[src/rtl/dma_wr_req_width_conv.sv]
// DMA write-request width down-converter: each wide beat is split into RATIO narrow slices, LSB first.
// Optional output skid buffer (registered outputs, 1-cycle latency) enabled by `DMA_WR_REQ_OUT_REG_EN.
module dma_wr_req_width_conv #(
  parameter int IN_DATA_W  = 512,
  parameter int OUT_DATA_W = 256,
  parameter int HEAD_W     = 128,
  parameter int LEN_W      = 32
) (
  input  logic                  clk,
  input  logic                  rst,
  input  logic                  dma_wr_req_in_valid,
  input  logic [HEAD_W-1:0]     dma_wr_req_in_head,
  input  logic [IN_DATA_W-1:0]  dma_wr_req_in_data,
  input  logic                  dma_wr_req_in_last,
  output logic                  dma_wr_req_in_ready,
  output logic                  dma_wr_req_out_valid,
  output logic [HEAD_W-1:0]     dma_wr_req_out_head,
  output logic [OUT_DATA_W-1:0] dma_wr_req_out_data,
  output logic                  dma_wr_req_out_last,
  input  logic                  dma_wr_req_out_ready,
  output logic                  dma_wr_req_err
);

  localparam int RATIO  = IN_DATA_W / OUT_DATA_W;
  localparam int SIDX_W = (RATIO > 1) ? $clog2(RATIO) : 1;
  localparam logic [LEN_W-1:0]  OUT_BYTES_L = LEN_W'(OUT_DATA_W / 8);
  localparam logic [SIDX_W-1:0] SIDX_MAX    = SIDX_W'(RATIO - 1);

  typedef enum logic {IDLE = 1'b0, XFER = 1'b1} state_t;

  state_t                         state_q, state_d;
  logic [SIDX_W-1:0]              sidx_q, sidx_d;
  logic [LEN_W-1:0]               len_left_q, len_left_d;
  logic                           err_q, err_d;
  logic [LEN_W-1:0]               eff_len_s;
  logic                           final_s;
  logic                           last_slice_s;
  logic                           sink_ready_s;
  logic                           conv_hs_s;
  logic                           in_hs_s;
  logic [RATIO-1:0][OUT_DATA_W-1:0] slices_s;
  logic [OUT_DATA_W-1:0]          slice_s;

  assign dma_wr_req_err = err_q;

  // Current slice selection and packet-end decode from the effective length
  always_comb begin
    slices_s = dma_wr_req_in_data;
    slice_s  = slices_s[sidx_q];
    if (state_q == IDLE) begin
      eff_len_s = dma_wr_req_in_head[LEN_W-1:0];
    end else begin
      eff_len_s = len_left_q;
    end
    final_s      = (eff_len_s <= OUT_BYTES_L);
    last_slice_s = (sidx_q == SIDX_MAX) || final_s;
    conv_hs_s    = dma_wr_req_in_valid && sink_ready_s && !rst;
    in_hs_s      = conv_hs_s && last_slice_s;
  end

  // Converter next state: advance one slice per accepted output beat
  always_comb begin
    state_d    = state_q;
    sidx_d     = sidx_q;
    len_left_d = len_left_q;
    if (conv_hs_s) begin
      if (final_s) begin
        len_left_d = '0;
        sidx_d     = '0;
        state_d    = IDLE;
      end else begin
        len_left_d = eff_len_s - OUT_BYTES_L;
        sidx_d     = (sidx_q == SIDX_MAX) ? '0 : sidx_q + SIDX_W'(1);
        state_d    = XFER;
      end
    end else begin
      state_d = state_q;
    end
    // in_last must agree with the length-derived end of packet
    if (in_hs_s) begin
      err_d = (dma_wr_req_in_last != final_s);
    end else begin
      err_d = 1'b0;
    end
  end

  // Converter state registers
  always_ff @(posedge clk or posedge rst) begin
    if (rst) begin
      state_q    <= IDLE;
      sidx_q     <= '0;
      len_left_q <= '0;
      err_q      <= 1'b0;
    end else begin
      state_q    <= state_d;
      sidx_q     <= sidx_d;
      len_left_q <= len_left_d;
      err_q      <= err_d;
    end
  end

`ifdef DMA_WR_REQ_OUT_REG_EN
  logic                  v0_q, v0_d, v1_q, v1_d;
  logic                  last0_q, last0_d, last1_q, last1_d;
  logic [HEAD_W-1:0]     head0_q, head0_d, head1_q, head1_d;
  logic [OUT_DATA_W-1:0] data0_q, data0_d, data1_q, data1_d;
  logic                  pop_s;

  assign dma_wr_req_out_valid = v0_q;
  assign dma_wr_req_out_head  = head0_q;
  assign dma_wr_req_out_data  = data0_q;
  assign dma_wr_req_out_last  = last0_q;

  // Two-entry skid buffer; entry 0 always drives the outputs
  always_comb begin
    sink_ready_s = !v1_q;
    pop_s        = v0_q && dma_wr_req_out_ready;
    v0_d    = v0_q;
    v1_d    = v1_q;
    last0_d = last0_q;
    last1_d = last1_q;
    head0_d = head0_q;
    head1_d = head1_q;
    data0_d = data0_q;
    data1_d = data1_q;
    case ({v1_q, v0_q})
      2'b00: begin
        if (conv_hs_s) begin
          v0_d    = 1'b1;
          head0_d = dma_wr_req_in_head;
          data0_d = slice_s;
          last0_d = final_s;
        end else begin
          v0_d = 1'b0;
        end
      end
      2'b01: begin
        if (conv_hs_s && pop_s) begin
          head0_d = dma_wr_req_in_head;
          data0_d = slice_s;
          last0_d = final_s;
        end else if (conv_hs_s) begin
          v1_d    = 1'b1;
          head1_d = dma_wr_req_in_head;
          data1_d = slice_s;
          last1_d = final_s;
        end else if (pop_s) begin
          v0_d    = 1'b0;
          last0_d = 1'b0;
        end else begin
          v0_d = 1'b1;
        end
      end
      2'b11: begin
        if (pop_s) begin
          v1_d    = 1'b0;
          head0_d = head1_q;
          data0_d = data1_q;
          last0_d = last1_q;
        end else begin
          v1_d = 1'b1;
        end
      end
      default: begin
        v0_d    = 1'b0;
        v1_d    = 1'b0;
        last0_d = 1'b0;
      end
    endcase
    dma_wr_req_in_ready = !rst && !v1_q && last_slice_s;
  end

  // Skid buffer registers
  always_ff @(posedge clk or posedge rst) begin
    if (rst) begin
      v0_q    <= 1'b0;
      v1_q    <= 1'b0;
      last0_q <= 1'b0;
      last1_q <= 1'b0;
      head0_q <= '0;
      head1_q <= '0;
      data0_q <= '0;
      data1_q <= '0;
    end else begin
      v0_q    <= v0_d;
      v1_q    <= v1_d;
      last0_q <= last0_d;
      last1_q <= last1_d;
      head0_q <= head0_d;
      head1_q <= head1_d;
      data0_q <= data0_d;
      data1_q <= data1_d;
    end
  end
`else
  // Zero-latency output path, forced to zero while reset is asserted
  always_comb begin
    sink_ready_s = dma_wr_req_out_ready;
    if (rst) begin
      dma_wr_req_out_valid = 1'b0;
      dma_wr_req_out_head  = '0;
      dma_wr_req_out_data  = '0;
      dma_wr_req_out_last  = 1'b0;
      dma_wr_req_in_ready  = 1'b0;
    end else begin
      dma_wr_req_out_valid = dma_wr_req_in_valid;
      dma_wr_req_out_head  = dma_wr_req_in_head;
      dma_wr_req_out_data  = slice_s;
      dma_wr_req_out_last  = dma_wr_req_in_valid && final_s;
      dma_wr_req_in_ready  = dma_wr_req_out_ready && last_slice_s;
    end
  end
`endif

endmodule

[config.mk]
export PLATFORM = ihp-sg13g2
export DESIGN_NAME = dma_wr_req_width_conv
export DESIGN_NICKNAME = d
export VERILOG_FILES = /design/src/rtl/dma_wr_req_width_conv.sv
export SDC_FILE = /design/constraint.sdc
export NUM_CORES = 1
export LEC_CHECK = 0
export ABC_CLOCK_PERIOD_IN_PS = 2029
export BUFFER_PORTS_ARGS = -buffer_cell sg13g2_buf_4
export CAP_MARGIN = 20
export CORE_AREA = 30 30 321 324
export CTS_CLUSTER_SIZE = 8
export DETAILED_ROUTE_END_ITERATION = 10
export DIE_AREA = 0 0 351 354
export GPL_TIMING_DRIVEN = 0
export PLACE_DENSITY_LB_ADDON = 0.3
export SLEW_MARGIN = 20
export SYNTH_ARGS = -nofsm -noshare
export SYNTH_HDL_FRONTEND = slang
export SYNTH_SLANG_ARGS = --single-unit
export TNS_END_PERCENT = 5
[constraint.sdc]
create_clock -name clk -period 2.03 [get_ports clk]
set_input_delay 0.406 -clock clk [delete_from_list [all_inputs] [get_ports clk]]
set_output_delay 0.406 -clock clk [all_outputs]
set_load 0.005 [all_outputs]
# Yosys cells after proc, flatten, opt, wreduce, memory -nomap -nowiden
# Cells that the tools add are included.
# word_totals
register_bits	35
output_inout_bits	388
# op_classes
add_sub_neg	2
n_lt_le_gt_ge	2
eq_ne	1
mux	13
reduce_logical	7
# op_table
op	count
two-way mux 256 bit	3
two-way mux 128 bit	1
two-way mux 32 bit	2
less-or-equal comparator 32 x 6 -> 1 bit (second input constant)	1
subtractor 32 x 6 -> 32 bit (second input constant)	1
two-way mux 1 bit	7
logical AND 1 bit	5
< comparator 1 x 2 -> 1 bit (second input constant)	1
adder 1 bit (second input constant)	1
zero test 1 bit	1
logical OR 1 bit	1
!= test 1 bit	1

# Longest topological paths before layout
# Gate-level depths: netlist (run 1).
# logic_depth
word_depth	5
mapped_depth	11

# Worst setup path after synthesis (run 1)
# OpenSTA, ideal clock, no wires.
# synth_path
kind	input -> output
start	input port dma_wr_req_in_head[10]
end	output port dma_wr_req_out_last
arrival_ns	1.469
required_ns	1.624
setup_slack_ns	0.155
path_stages	8
n_path_buf	3
path_cell_list	or3_2 -> or3_1 -> a221oi_1 -> and4_1 -> buf_2 -> buf_2 -> buf_2 -> and2_1
# synth_via
elab_chain_cells	4
# synth_rtl
element	line	source
from (decl)	12	input logic [HEAD_W-1:0] dma_wr_req_in_head,
two-way mux 32 bit	50	if (state_q == IDLE) begin
less-or-equal comparator 32 x 6 -> 1 bit	55	final_s = (eff_len_s <= OUT_BYTES_L);
logical AND 1 bit	209	dma_wr_req_out_last = dma_wr_req_in_valid && final_s;
two-way mux 1 bit	199	if (rst) begin
to (decl)	19	output logic dma_wr_req_out_last,
# No other way between the ends.

# Final worst setup path (run 1)
# layout_path
start	register state_q
end	output port dma_wr_req_in_ready
# layout_via
elab_chain_cells	5
# layout_rtl
element	line	source
from (decl)	31	state_t state_q, state_d;
from (signal assigned)	95	state_q <= state_d;
two-way mux 32 bit	50	
less-or-equal comparator 32 x 6 -> 1 bit	55	
logical OR 1 bit	56	last_slice_s = (sidx_q == SIDX_MAX) || final_s;
logical AND 1 bit	210	dma_wr_req_in_ready = dma_wr_req_out_ready && last_slice_s;
two-way mux 1 bit	199	
to (decl)	15	output logic dma_wr_req_in_ready,
# No other way between the ends.

==> metrics.md, run 1 <==
| Metric | Value |
|---|---|
| Die Wd | `351 um` |
| Root buffer cell | `buf_16` |
| Worst-Skew Late Latency | `0.16 ns` |
| Pre-Repair DR Iteration Count | `5` |
| RSZ-0062 raised after global routing | `true` |
| Hold Path Class | `flip-flop to flip-flop` |
| Routed len/inst | `54.56 um` |
| Gpl congestion | `0.7157` |
| Max stage delay cell, worst path | `dfrbpq_2` |
| WS Path Type | `flip-flop to output port` |
| Drt drc | `0` |
| Worst path cell trace | `buf_8 -> or3_2 -> or3_1 -> a221oi_1 -> and4_1 -> buf_8 -> buf_16 -> buf_16 -> nor2_2 -> nor3_2 -> buf_4` |
| Least-Margin Pin Slew | `0.4308 ns` |
| IO buf count | `1,030` |
| Fin crit period | `2.084 ns` |
| Relative slew slack | `82.82%` |
| # IOs | `1,033` |
| Most frequent cells in the layout | `buf_4, nand2_1, nand2b_1` |
| Post-synthesis sequential area ratio | `12.67%` |
| CP Capture Type | `output port` |
| Power Dens Cells | `222.2 nW/um2` |
| Worst clock skew | `0.002604 ns` |
| Avg Cell Area, Syn | `9.863 um2` |
| Max-fanout violation count | `0` |
| Overall via count from detail_route | `15.29k` |
| Clock H-tree levels | `3` |
| Diode count | `0` |
| RR Startpoint | `state_q` |
| Post-synthesis mux area share | `2.414%` |
| DIE AREA | `124,300 um2` |
| Finished Layout Cells | `2,552` |
| Highest clock rate | `479.8 MHz` |
| Data arrival, critical path | `1.68 ns` |
| Core Area | `84,520 um2` |
| Metal2 Routed Length | `57,020 um` |
| Final Hold Fails | `0` |
| CTS clk-pin slew, worst paths | `0.02 ns` |
| Setup crit start | `state_q` |
| Lkg Pwr | `3645 nW` |
| Worst path max stage delay | `0.23 ns` |
| Metal3 routed WL | `74,510 um` |
| Final instance area | `30,630 um2` |
| Most common cell after layout, fill and taps aside | `buf_4` |
| Min-Delay Startpoint | `len_left_q[2]` |
| Synthesized instance count | `1,372` |
| Area Overhead vs Synth | `126.3%` |
| Total Wirelength | `139,200 um` |
| Synthesized Nets | `2,017` |
| First-pass GRT wire length | `172,200 um` |
| Routed Antenna Nets | `0` |
| Mapped Area | `13,530 um2` |
| Net count, final | `3,194` |
| Final-layout fill cell count | `5,729` |
| Vias/cell | `5.993` |
| Antenna violations before repair | `0` |
| Count of final setup violators | `2` |
| Vias in the first global route | `14.94k` |
| Metal4 Wirelength | `7414 um` |
| Well-Tap Cells | `0` |
| CTS Sinks | `35` |
| Flop and latch count out of synthesis | `35` |
| Layout cell share with drive strength beyond 1 | `46.43%` |
| CP max FO | `5` |
| Max cap viols | `0` |
| Worst setup margin | `-0.05409 ns` |
| Unique masters post-synth | `34` |
| Status | `finished, violations left` |
| Ys Warns | `1` |
| CP required | `1.62 ns` |
| Largest net degree at the start of global routing | `9` |
| Failing checks | `setup timing` |
| Hold path depth | `2` |
| # rows | `77` |
| Initial Util | `16.01%` |
| XOR/XNOR share of the synthesized area | `1.180%` |
| Final cycle utilization of the critical path | `102.7%` |
| Clock buffer depth | `2` |
| DR top layer | `Metal5` |
| Largest family of logic cells by synthesized area | `simple AND/OR/NAND/NOR gates` |
| Slew Limit Fails | `0` |
| Total power | `0.006806 W` |
| Total Routing Usage GR | `13.76%` |
| Gr ovfl total | `0` |
| Placed insts | `2,524` |
| CTS Buf Count | `9` |
| Placed cell area | `29,370 um2` |
| Reg2Reg Depth | `12` |
| Simple-gate share of the synthesized area | `51.52%` |
| Detailed placer's ending HPWL | `129,300 um` |
| Startpoint types | `flip-flop` |
| Post-synthesis compound-gate area fraction | `23.70%` |
| Die Ht | `354 um` |
| Top FF cell, synth | `dfrbpq_1` |
| Starting DRT DRC Count | `1,409` |
| VDD IR max | `4892 uV` |
| CTS tree | `built` |
==> layer usage <==
metal | GRT usage, % | vias to the layer above
Metal1 | - | 6866
Metal2 | 28.58 | 7567
Metal3 | 26.29 | 822
Metal4 | 0.2519 | 38
Metal5 | 0 | -
==> critical path: cells and delay by family, from the launching register on <==
family          cells  cell delay (ns)
buf+inv             5             0.43
compound gates      1             0.17
simple gates        5             0.69
flops               1             0.23
==> flip-flops by register name (all words and copies together), names as in the netlist <==
register / cells
state_q: 1
len_left_q: 32
sidx_q: 1
dma_wr_req_err: 1
==> cells in the mapped netlist, types with 5 or more instances <==
cell      number  area [um2]
a21o_1        10       127.0
a21oi_1      267        2422
a221oi_1       6       87.09
a22oi_1       15       162.7
and2_1        15       136.1
buf_1        121       878.2
buf_2          9       81.65
dfrbpq_1      35        1715
inv_1         13       70.76
mux2_1        18       326.6
nand2_1      295        2141
nand2b_1     271        2459
nand3_1       10       90.72
nand3b_1       7       88.91
nor2_1        36       261.3
nor2b_1      133        1207
nor3_1        16       145.2
nor4_1         7       76.20
o21ai_1       45       408.2
or4_1          9       130.6
xnor2_1        6       87.09
xor2_1         5       72.58
==> path summary, 6_finish.rpt <==
path / end / slack, ns
hold / removal: len_left_q[2] / 0.29
hold reg to reg: len_left_q[2] / 0.29
max in group asynchronous: len_left_q[27] / 0.21
setup / recovery: dma_wr_req_in_ready / -0.05
setup reg to reg: len_left_q[26] / 0.09
min in group asynchronous: len_left_q[5] / 1.45
==> per-stage QoR <==
| stage | util [%] | setup TNS (ns) | hold WS, ns | setup slack (ns) |
|---|---|---|---|---|
| 3_3_place_gp | 33.70 | -11.23 | 0.2722 | -0.3775 |
| 6_report | 36.24 | -0.07579 | 0.2853 | -0.05409 |
| 4_1_cts | 35.86 | -0.1994 | 0.2845 | -0.1049 |
| 2_1_floorplan | - | 0 | 0.2606 | 0.1549 |
| 5_1_grt | 36.24 | -0.7122 | 0.3082 | -0.1564 |
| 3_5_place_dp | 34.75 | -76.72 | 0.2780 | -0.4843 |
==> cell type report <==
cell class | count | area (um2) | area share [%]
Sequential cell | 35 | 1716 | 5.604
Multi-Input combinational cell | 1189 | 10940 | 35.73
Buffer | 134 | 1165 | 3.803
Timing Repair Buffer | 1167 | 16300 | 53.21
Inverter | 13 | 70.76 | 0.2310
Clock buffer | 9 | 408.2 | 1.333
Clock inverter | 5 | 27.22 | 0.08886
==> cell families after synthesis <==
logic type / Yosys count
compound gates: 343
buf+inv: 148
mux: 18
xor+xnor: 11
flops: 35
simple gates: 817
==> where the power goes <==
part	switching [W]	internal, W
Sequential	0.0000803	0.00110
Combinational	0.00225	0.00246
Clock	0.000260	0.000650
==> what timing repair did <==
item	CTS	global route
endpoints found under the setup margin	386	208
pin swaps	5	9
setup buffers	12	5
endpoints found under the hold margin	0	0
hold buffers	0	0
resized for setup	98	83
Power figures use the tool's default switching activity.
==> inputs of run 2 (changes only) <==
Settings changed: CTS_BUF_LIST from default to sg13g2_buf_2.
==> run 2 against run 1 <==
The flow still finishes with violations (setup timing). Via count is 0.28% higher. Utilization down 0.41 points. Total power down 9.0%. Combinational power barely moved. Final cell count barely moved. Clock skew is 0.014 ns higher. Sequential share of layout area is 0.070 points higher. Hold slack improved by 0.012 ns. Critical path type unchanged. Critical endpoint unchanged. Largest cell class unchanged.
==> metrics.md, run 2 (synthesis gave the netlist of run 1 again) <==
| Metric | Value |
|---|---|
| RSZ-0062 raised after global routing | `true` |
| Hold Path Class | `flip-flop to flip-flop` |
| Sum Neg Setup Slack | `-0.07545 ns` |
| Worst path cell trace | `buf_8 -> buf_8 -> nor2b_2 -> a22oi_1 -> nor4_2 -> and4_1 -> buf_8 -> buf_16 -> nor2_2 -> nor3_2 -> buf_4` |
| Clock H-tree levels | `3` |
| Most frequent cells in the layout | `buf_4, nand2_1, nand2b_1` |
| Core Area | `84,520 um2` |
| DIE AREA | `124,300 um2` |
| Routed len/inst | `54.55 um` |
| Fin crit period | `2.084 ns` |
| Max-fanout violation count | `0` |
| Slew Limit Fails | `0` |
| Max stage delay cell, worst path | `dfrbpq_2` |
| Lkg Pwr | `3656 nW` |
| Area Overhead vs Synth | `123.8%` |
| Reg area | `1718 um2` |
| # rows | `77` |
| CTS Sinks | `35` |
| VDD IR max | `9202 uV` |
| CTS Buf Count | `9` |
| Final cycle utilization of the critical path | `102.6%` |
| Cell mode on critical path | `buf_8` |
| First-pass GRT wire length | `172,000 um` |
| Data arrival, critical path | `1.68 ns` |
| Vias in the first global route | `14.93k` |
| Startpoint types | `flip-flop` |
| CP required | `1.62 ns` |
| Max reg flops | `32` |
| Clock buffer depth | `2` |
| Area of the multi-input gates | `10,900 um2` |
| Worst setup margin | `-0.05374 ns` |
| Reg with most FFs | `len_left_q` |
| Root buffer cell | `buf_2` |
| Gr busiest metal | `Metal2` |
| Relative slew slack | `83.01%` |
| Most common cell after layout, fill and taps aside | `buf_4` |
| CP Capture Type | `output port` |
| Top delay family on crit path | `simple AND/OR/NAND/NOR gates` |
| Pre-Repair DR Iteration Count | `5` |
| Power Dens Cells | `204.5 nW/um2` |
| Layout cell share with drive strength beyond 1 | `46.57%` |
| # IOs | `1,033` |
| Worst clock skew | `0.01673 ns` |
| Total Wirelength | `139,100 um` |
| Die Ht | `354 um` |
| Net count, final | `3,193` |
| CTS clk-pin slew, worst paths | `0.06 ns` |
| Gpl congestion | `0.7157` |
| Well-Tap Cells | `0` |
| Initial Util | `16.01%` |
| Starting DRT DRC Count | `1,458` |
| Total Routing Usage GR | `13.74%` |
| Metal3 Usage GRT | `26.29%` |
| Count of final setup violators | `2` |
| Worst path max stage delay | `0.24 ns` |
| Gr ovfl total | `0` |
| Vias/cell | `6.012` |
| Overall via count from detail_route | `15.34k` |
| Largest net degree at the start of global routing | `9` |
| CTS tree | `built` |
| Least-Margin Pin Slew | `0.4259 ns` |
| Failing checks | `setup timing` |
| Highest clock rate | `479.9 MHz` |
| WS Path Type | `flip-flop to output port` |
| Detailed placer's ending HPWL | `129,300 um` |
| Worst-Skew Late Latency | `0.27 ns` |
| Routed Antenna Nets | `0` |
| Antenna violations before repair | `0` |
| Metal2 GRT Util | `28.52%` |
| Max cap viols | `0` |
| Diode count | `0` |
| Final-layout fill cell count | `5,755` |
| Drt drc | `0` |
| Status | `finished, violations left` |
| IO buf count | `1,030` |
| Die Wd | `351 um` |
| Final Core Density | `35.83%` |
| Metal4 Use GR | `0.2082%` |
| CP max FO | `8` |
| Final Hold Fails | `0` |
| Buf/Inv on CP | `5` |
==> run 2: where the power goes <==
group          internal, W  switching, W
registers          0.00109     0.0000804
logic              0.00249       0.00225
clock network    0.0000950      0.000183
total              0.00368       0.00251
==> run 2: worst reg2reg max path, stage by stage (launching register included) <==
cell      delay, ns
dfrbpq_2       0.23
buf_2          0.10
or3_2          0.18
or3_1          0.18
buf_1          0.09
a221oi_1       0.37
nand4_1        0.24
buf_4          0.14
xor2_1         0.10
or4_1          0.16
nand3_1        0.04
==> run 2: layout make-up <==
| type | count | area share (%) |
|---|---|---|
| clock inverters | 5 | 0.08987 |
| plain buffers | 132 | 3.679 |
| clock buffers | 9 | 0.2696 |
| multi-input cells | 1189 | 35.98 |
| inverters | 13 | 0.2337 |
| repair buffers | 1168 | 54.07 |
| flip-flops and latches | 35 | 5.674 |
==> run 2: timing repair <==
| action | CTS | global route |
|---|---|---|
| gates cloned | 0 | 0 |
| pin swaps | 9 | 9 |
| setup endpoints to repair | 371 | 281 |
| setup buffers | 13 | 6 |
| hold buffers | 0 | 0 |
| gates resized for setup | 143 | 49 |
==> run 2: layer usage <==
metal   wire (um)  vias to the layer above  share of wire (%)
Metal4       7081                       38                5.1
Metal1          -                     6864                  -
Metal2      57300                     7608                 41
Metal5        310                        -               0.22
Metal3      74450                      826                 54
==> run 2: path summary, 6_finish.rpt <==
check / start / to / slack (ns) / cells past startpoint
setup / recovery: state_q / dma_wr_req_in_ready / -0.05 / 11
hold / removal: len_left_q[2] / len_left_q[2] / 0.30 / 2
setup reg to reg: state_q / len_left_q[30] / 0.09 / 10
hold reg to reg: len_left_q[2] / len_left_q[2] / 0.30 / 2
max in group asynchronous: rst / len_left_q[27] / 0.28 / 9
min in group asynchronous: rst / len_left_q[5] / 1.38 / 8
==> run 2: through the flow <==
| step | area [um2] | hold slack (ns) | std cells | total power [W] | setup slack (ns) |
|---|---|---|---|---|---|
| 2_1_floorplan | 13530 | 0.2606 | 1372 | 0.002865 | 0.1549 |
| 3_3_place_gp | 28480 | 0.2722 | 2402 | 0.005383 | -0.3775 |
| 3_5_place_dp | 29370 | 0.2780 | 2524 | 0.005643 | -0.4843 |
| 4_1_cts | 30190 | 0.2944 | 2550 | 0.006086 | -0.2403 |
| 5_1_grt | 30280 | 0.3105 | 2551 | 0.006486 | -0.1600 |
| 6_report | 30280 | 0.2974 | 2551 | 0.006192 | -0.05374 |
==> inputs of run 3 (changes only) <==
Settings changed: ABC_CLOCK_PERIOD_IN_PS 2029 to 2500, CORE_AREA 30 30 321 324 to 30 30 327 330, DIE_AREA 0 0 351 354 to 0 0 357 360.
Clock period 2.03 ns to 2.5 ns, I/O delays scaled along.
==> run 3 against run 2 <==
The run now ends clean. Clock skew up 0.0034 ns. Count of clock-buffer cells in the layout unchanged. Clock power down 19%. Critical endpoint is now dma_wr_req_out_last. Final cell count down 0.24%. Sequential cell count unchanged. Critical path type unchanged.
==> metrics.md, run 3 (synthesis gave the netlist of run 1 again) <==
| Metric | Value |
|---|---|
| Status | `completed` |
| Clock H-tree levels | `3` |
| Most common cell after layout, fill and taps aside | `buf_4` |
| Area Overhead vs Synth | `119.9%` |
| Worst-Skew Late Latency | `0.27 ns` |
| Clock buffer depth | `2` |
| Final instance area | `29,760 um2` |
| Total Wirelength | `139,800 um` |
| Combinational share of power | `76.1%` |
| Largest net degree at the start of global routing | `11` |
| Well-Tap Cells | `0` |
| Reg with most FFs | `len_left_q` |
| Setup WS pre-CTS | `-0.4710 ns` |
| Final Core Density | `33.59%` |
| Initial Util | `15.28%` |
| Worst clock skew | `0.02013 ns` |
| Slew Limit Fails | `0` |
| First-pass GRT wire length | `173,500 um` |
| # rows | `79` |
| Fin crit period | `2.377 ns` |
| Final-layout fill cell count | `6,057` |
| Final Hold Fails | `0` |
| Root buffer cell | `buf_2` |
| # IOs | `1,033` |
| Max-fanout violation count | `0` |
| VDD IR max | `5532 uV` |
| CP required | `2.00 ns` |
| Starting DRT DRC Count | `1,256` |
| Net count, final | `3,187` |
| Least-Margin Pin Slew | `0.3481 ns` |
| Startpoint types | `flip-flop` |
| Drt drc | `0` |
| Most frequent cells in the layout | `buf_4, nand2_1, nand2b_1` |
| Routed len/inst | `54.94 um` |
| Max reg flops | `32` |
| Vias/cell | `5.993` |
| Total Routing Usage GR | `13.39%` |
| Vias in the first global route | `15.03k` |
| Die Ht | `360 um` |
| Final cycle utilization of the critical path | `95.07%` |
| Hold WS | `0.2950 ns` |
| Hold Path Class | `flip-flop to flip-flop` |
| WS Path Type | `flip-flop to output port` |
| Antenna violations before repair | `0` |
| CP max FO | `8` |
| Detailed placer's ending HPWL | `130,900 um` |
| Placed cell area | `29,360 um2` |
| Power Dens Cells | `165.0 nW/um2` |
| Relative slew slack | `86.12%` |
| Count of final setup violators | `0` |
| CTS Sinks | `35` |
| CTS tree | `built` |
| CTS clk-pin slew, worst paths | `0.07 ns` |
| Data arrival, critical path | `1.88 ns` |
| Gr ovfl total | `0` |
| Overall via count from detail_route | `15.25k` |
| Core Area | `88,580 um2` |
| Sum Neg Setup Slack | `0 ns` |
| CTS Buf Count | `9` |
| Max cap viols | `0` |
| Switch share | `40.98%` |
| Clock power frac | `4.7%` |
| Layout cell share with drive strength beyond 1 | `43.10%` |
| Pre-Repair DR Iteration Count | `5` |
| RSZ-0062 raised after global routing | `true` |
| Int Pwr | `0.002893 W` |
| IO buf count | `1,030` |
| Highest clock rate | `420.8 MHz` |
| Reg power frac | `19.3%` |
| Worst setup margin | `0.1233 ns` |
| DIE AREA | `128,500 um2` |
| Gpl congestion | `0.7011` |
| Diode count | `0` |
| Lkg Pwr | `3945 nW` |
| CP Capture Type | `output port` |
| Die Wd | `357 um` |
| Switch Pwr | `0.002012 W` |
| Routed Antenna Nets | `0` |
## run 3: changes by cell type in the layout (fill, tap and decap cells not counted), sizes merged
cell  delta
buf      -6
## run 3: layout make-up
class / count / area, um2 / area share [%]
clock buffers: 9 / 81.65 / 0.2744
multi-input cells: 1189 / 10700 / 35.97
inverters: 13 / 70.76 / 0.2378
repair buffers: 1159 / 16030 / 53.87
clock inverters: 5 / 27.22 / 0.09146
flip-flops and latches: 35 / 1716 / 5.768
plain buffers: 135 / 1127 / 3.786
## run 3: routing by layer
metal   GRT usage (%)  vias up  routed length, um
Metal1              -     6857                  -
Metal2          27.50     7521              57390
Metal3          25.25      835              73750
Metal4         0.7245       40               7708
Metal5         0.2148        -                975
## run 3: what timing repair did
action,CTS,global route
resized for setup,40,17
setup buffers,2,5
endpoints found under the setup margin,154,155
pin swaps,2,4
hold buffers,0,0
## run 3: worst max-delay path, cell delays in order (launching register included)
cell	delay, ns
dfrbpq_2	0.21
buf_16	0.08
buf_8	0.07
buf_8	0.08
nor2_1	0.09
a22oi_1	0.12
nor4_2	0.21
and4_1	0.22
buf_8	0.09
buf_8	0.07
buf_4	0.10
buf_8	0.09
and2_1	0.09
buf_4	0.09
## run 3: power by group through the flow
stage | clock network [W] | logic [W] | registers, W
4_1_cts | 0.000228 | 0.00368 | 0.000945
5_1_grt | 0.000251 | 0.00396 | 0.000954
2_1_floorplan | 0 | 0.00139 | 0.000937
6_report | 0.000229 | 0.00374 | 0.000945
3_3_place_gp | 0 | 0.00343 | 0.000955
3_5_place_dp | 0 | 0.00364 | 0.000958
## run 3: stage by stage
step / total power [W] / cells
2_1_floorplan: 0.002326 / 1372
3_3_place_gp: 0.004387 / 2402
3_5_place_dp: 0.004597 / 2523
4_1_cts: 0.004852 / 2539
5_1_grt: 0.005162 / 2545
6_report: 0.004909 / 2545
## run 3: path summary, 6_finish.rpt
path / start / endpoint / slack (ns) / cells past startpoint
worst max-delay path: state_q / dma_wr_req_out_last / 0.12 / 13
worst max register to register: state_q / len_left_q[26] / 0.44 / 14
worst min register to register: len_left_q[2] / len_left_q[2] / 0.29 / 2
worst min-delay path: len_left_q[2] / len_left_q[2] / 0.29 / 2
max in group asynchronous: rst / len_left_q[26] / 0.66 / 8
min in group asynchronous: rst / len_left_q[17] / 1.21 / 6
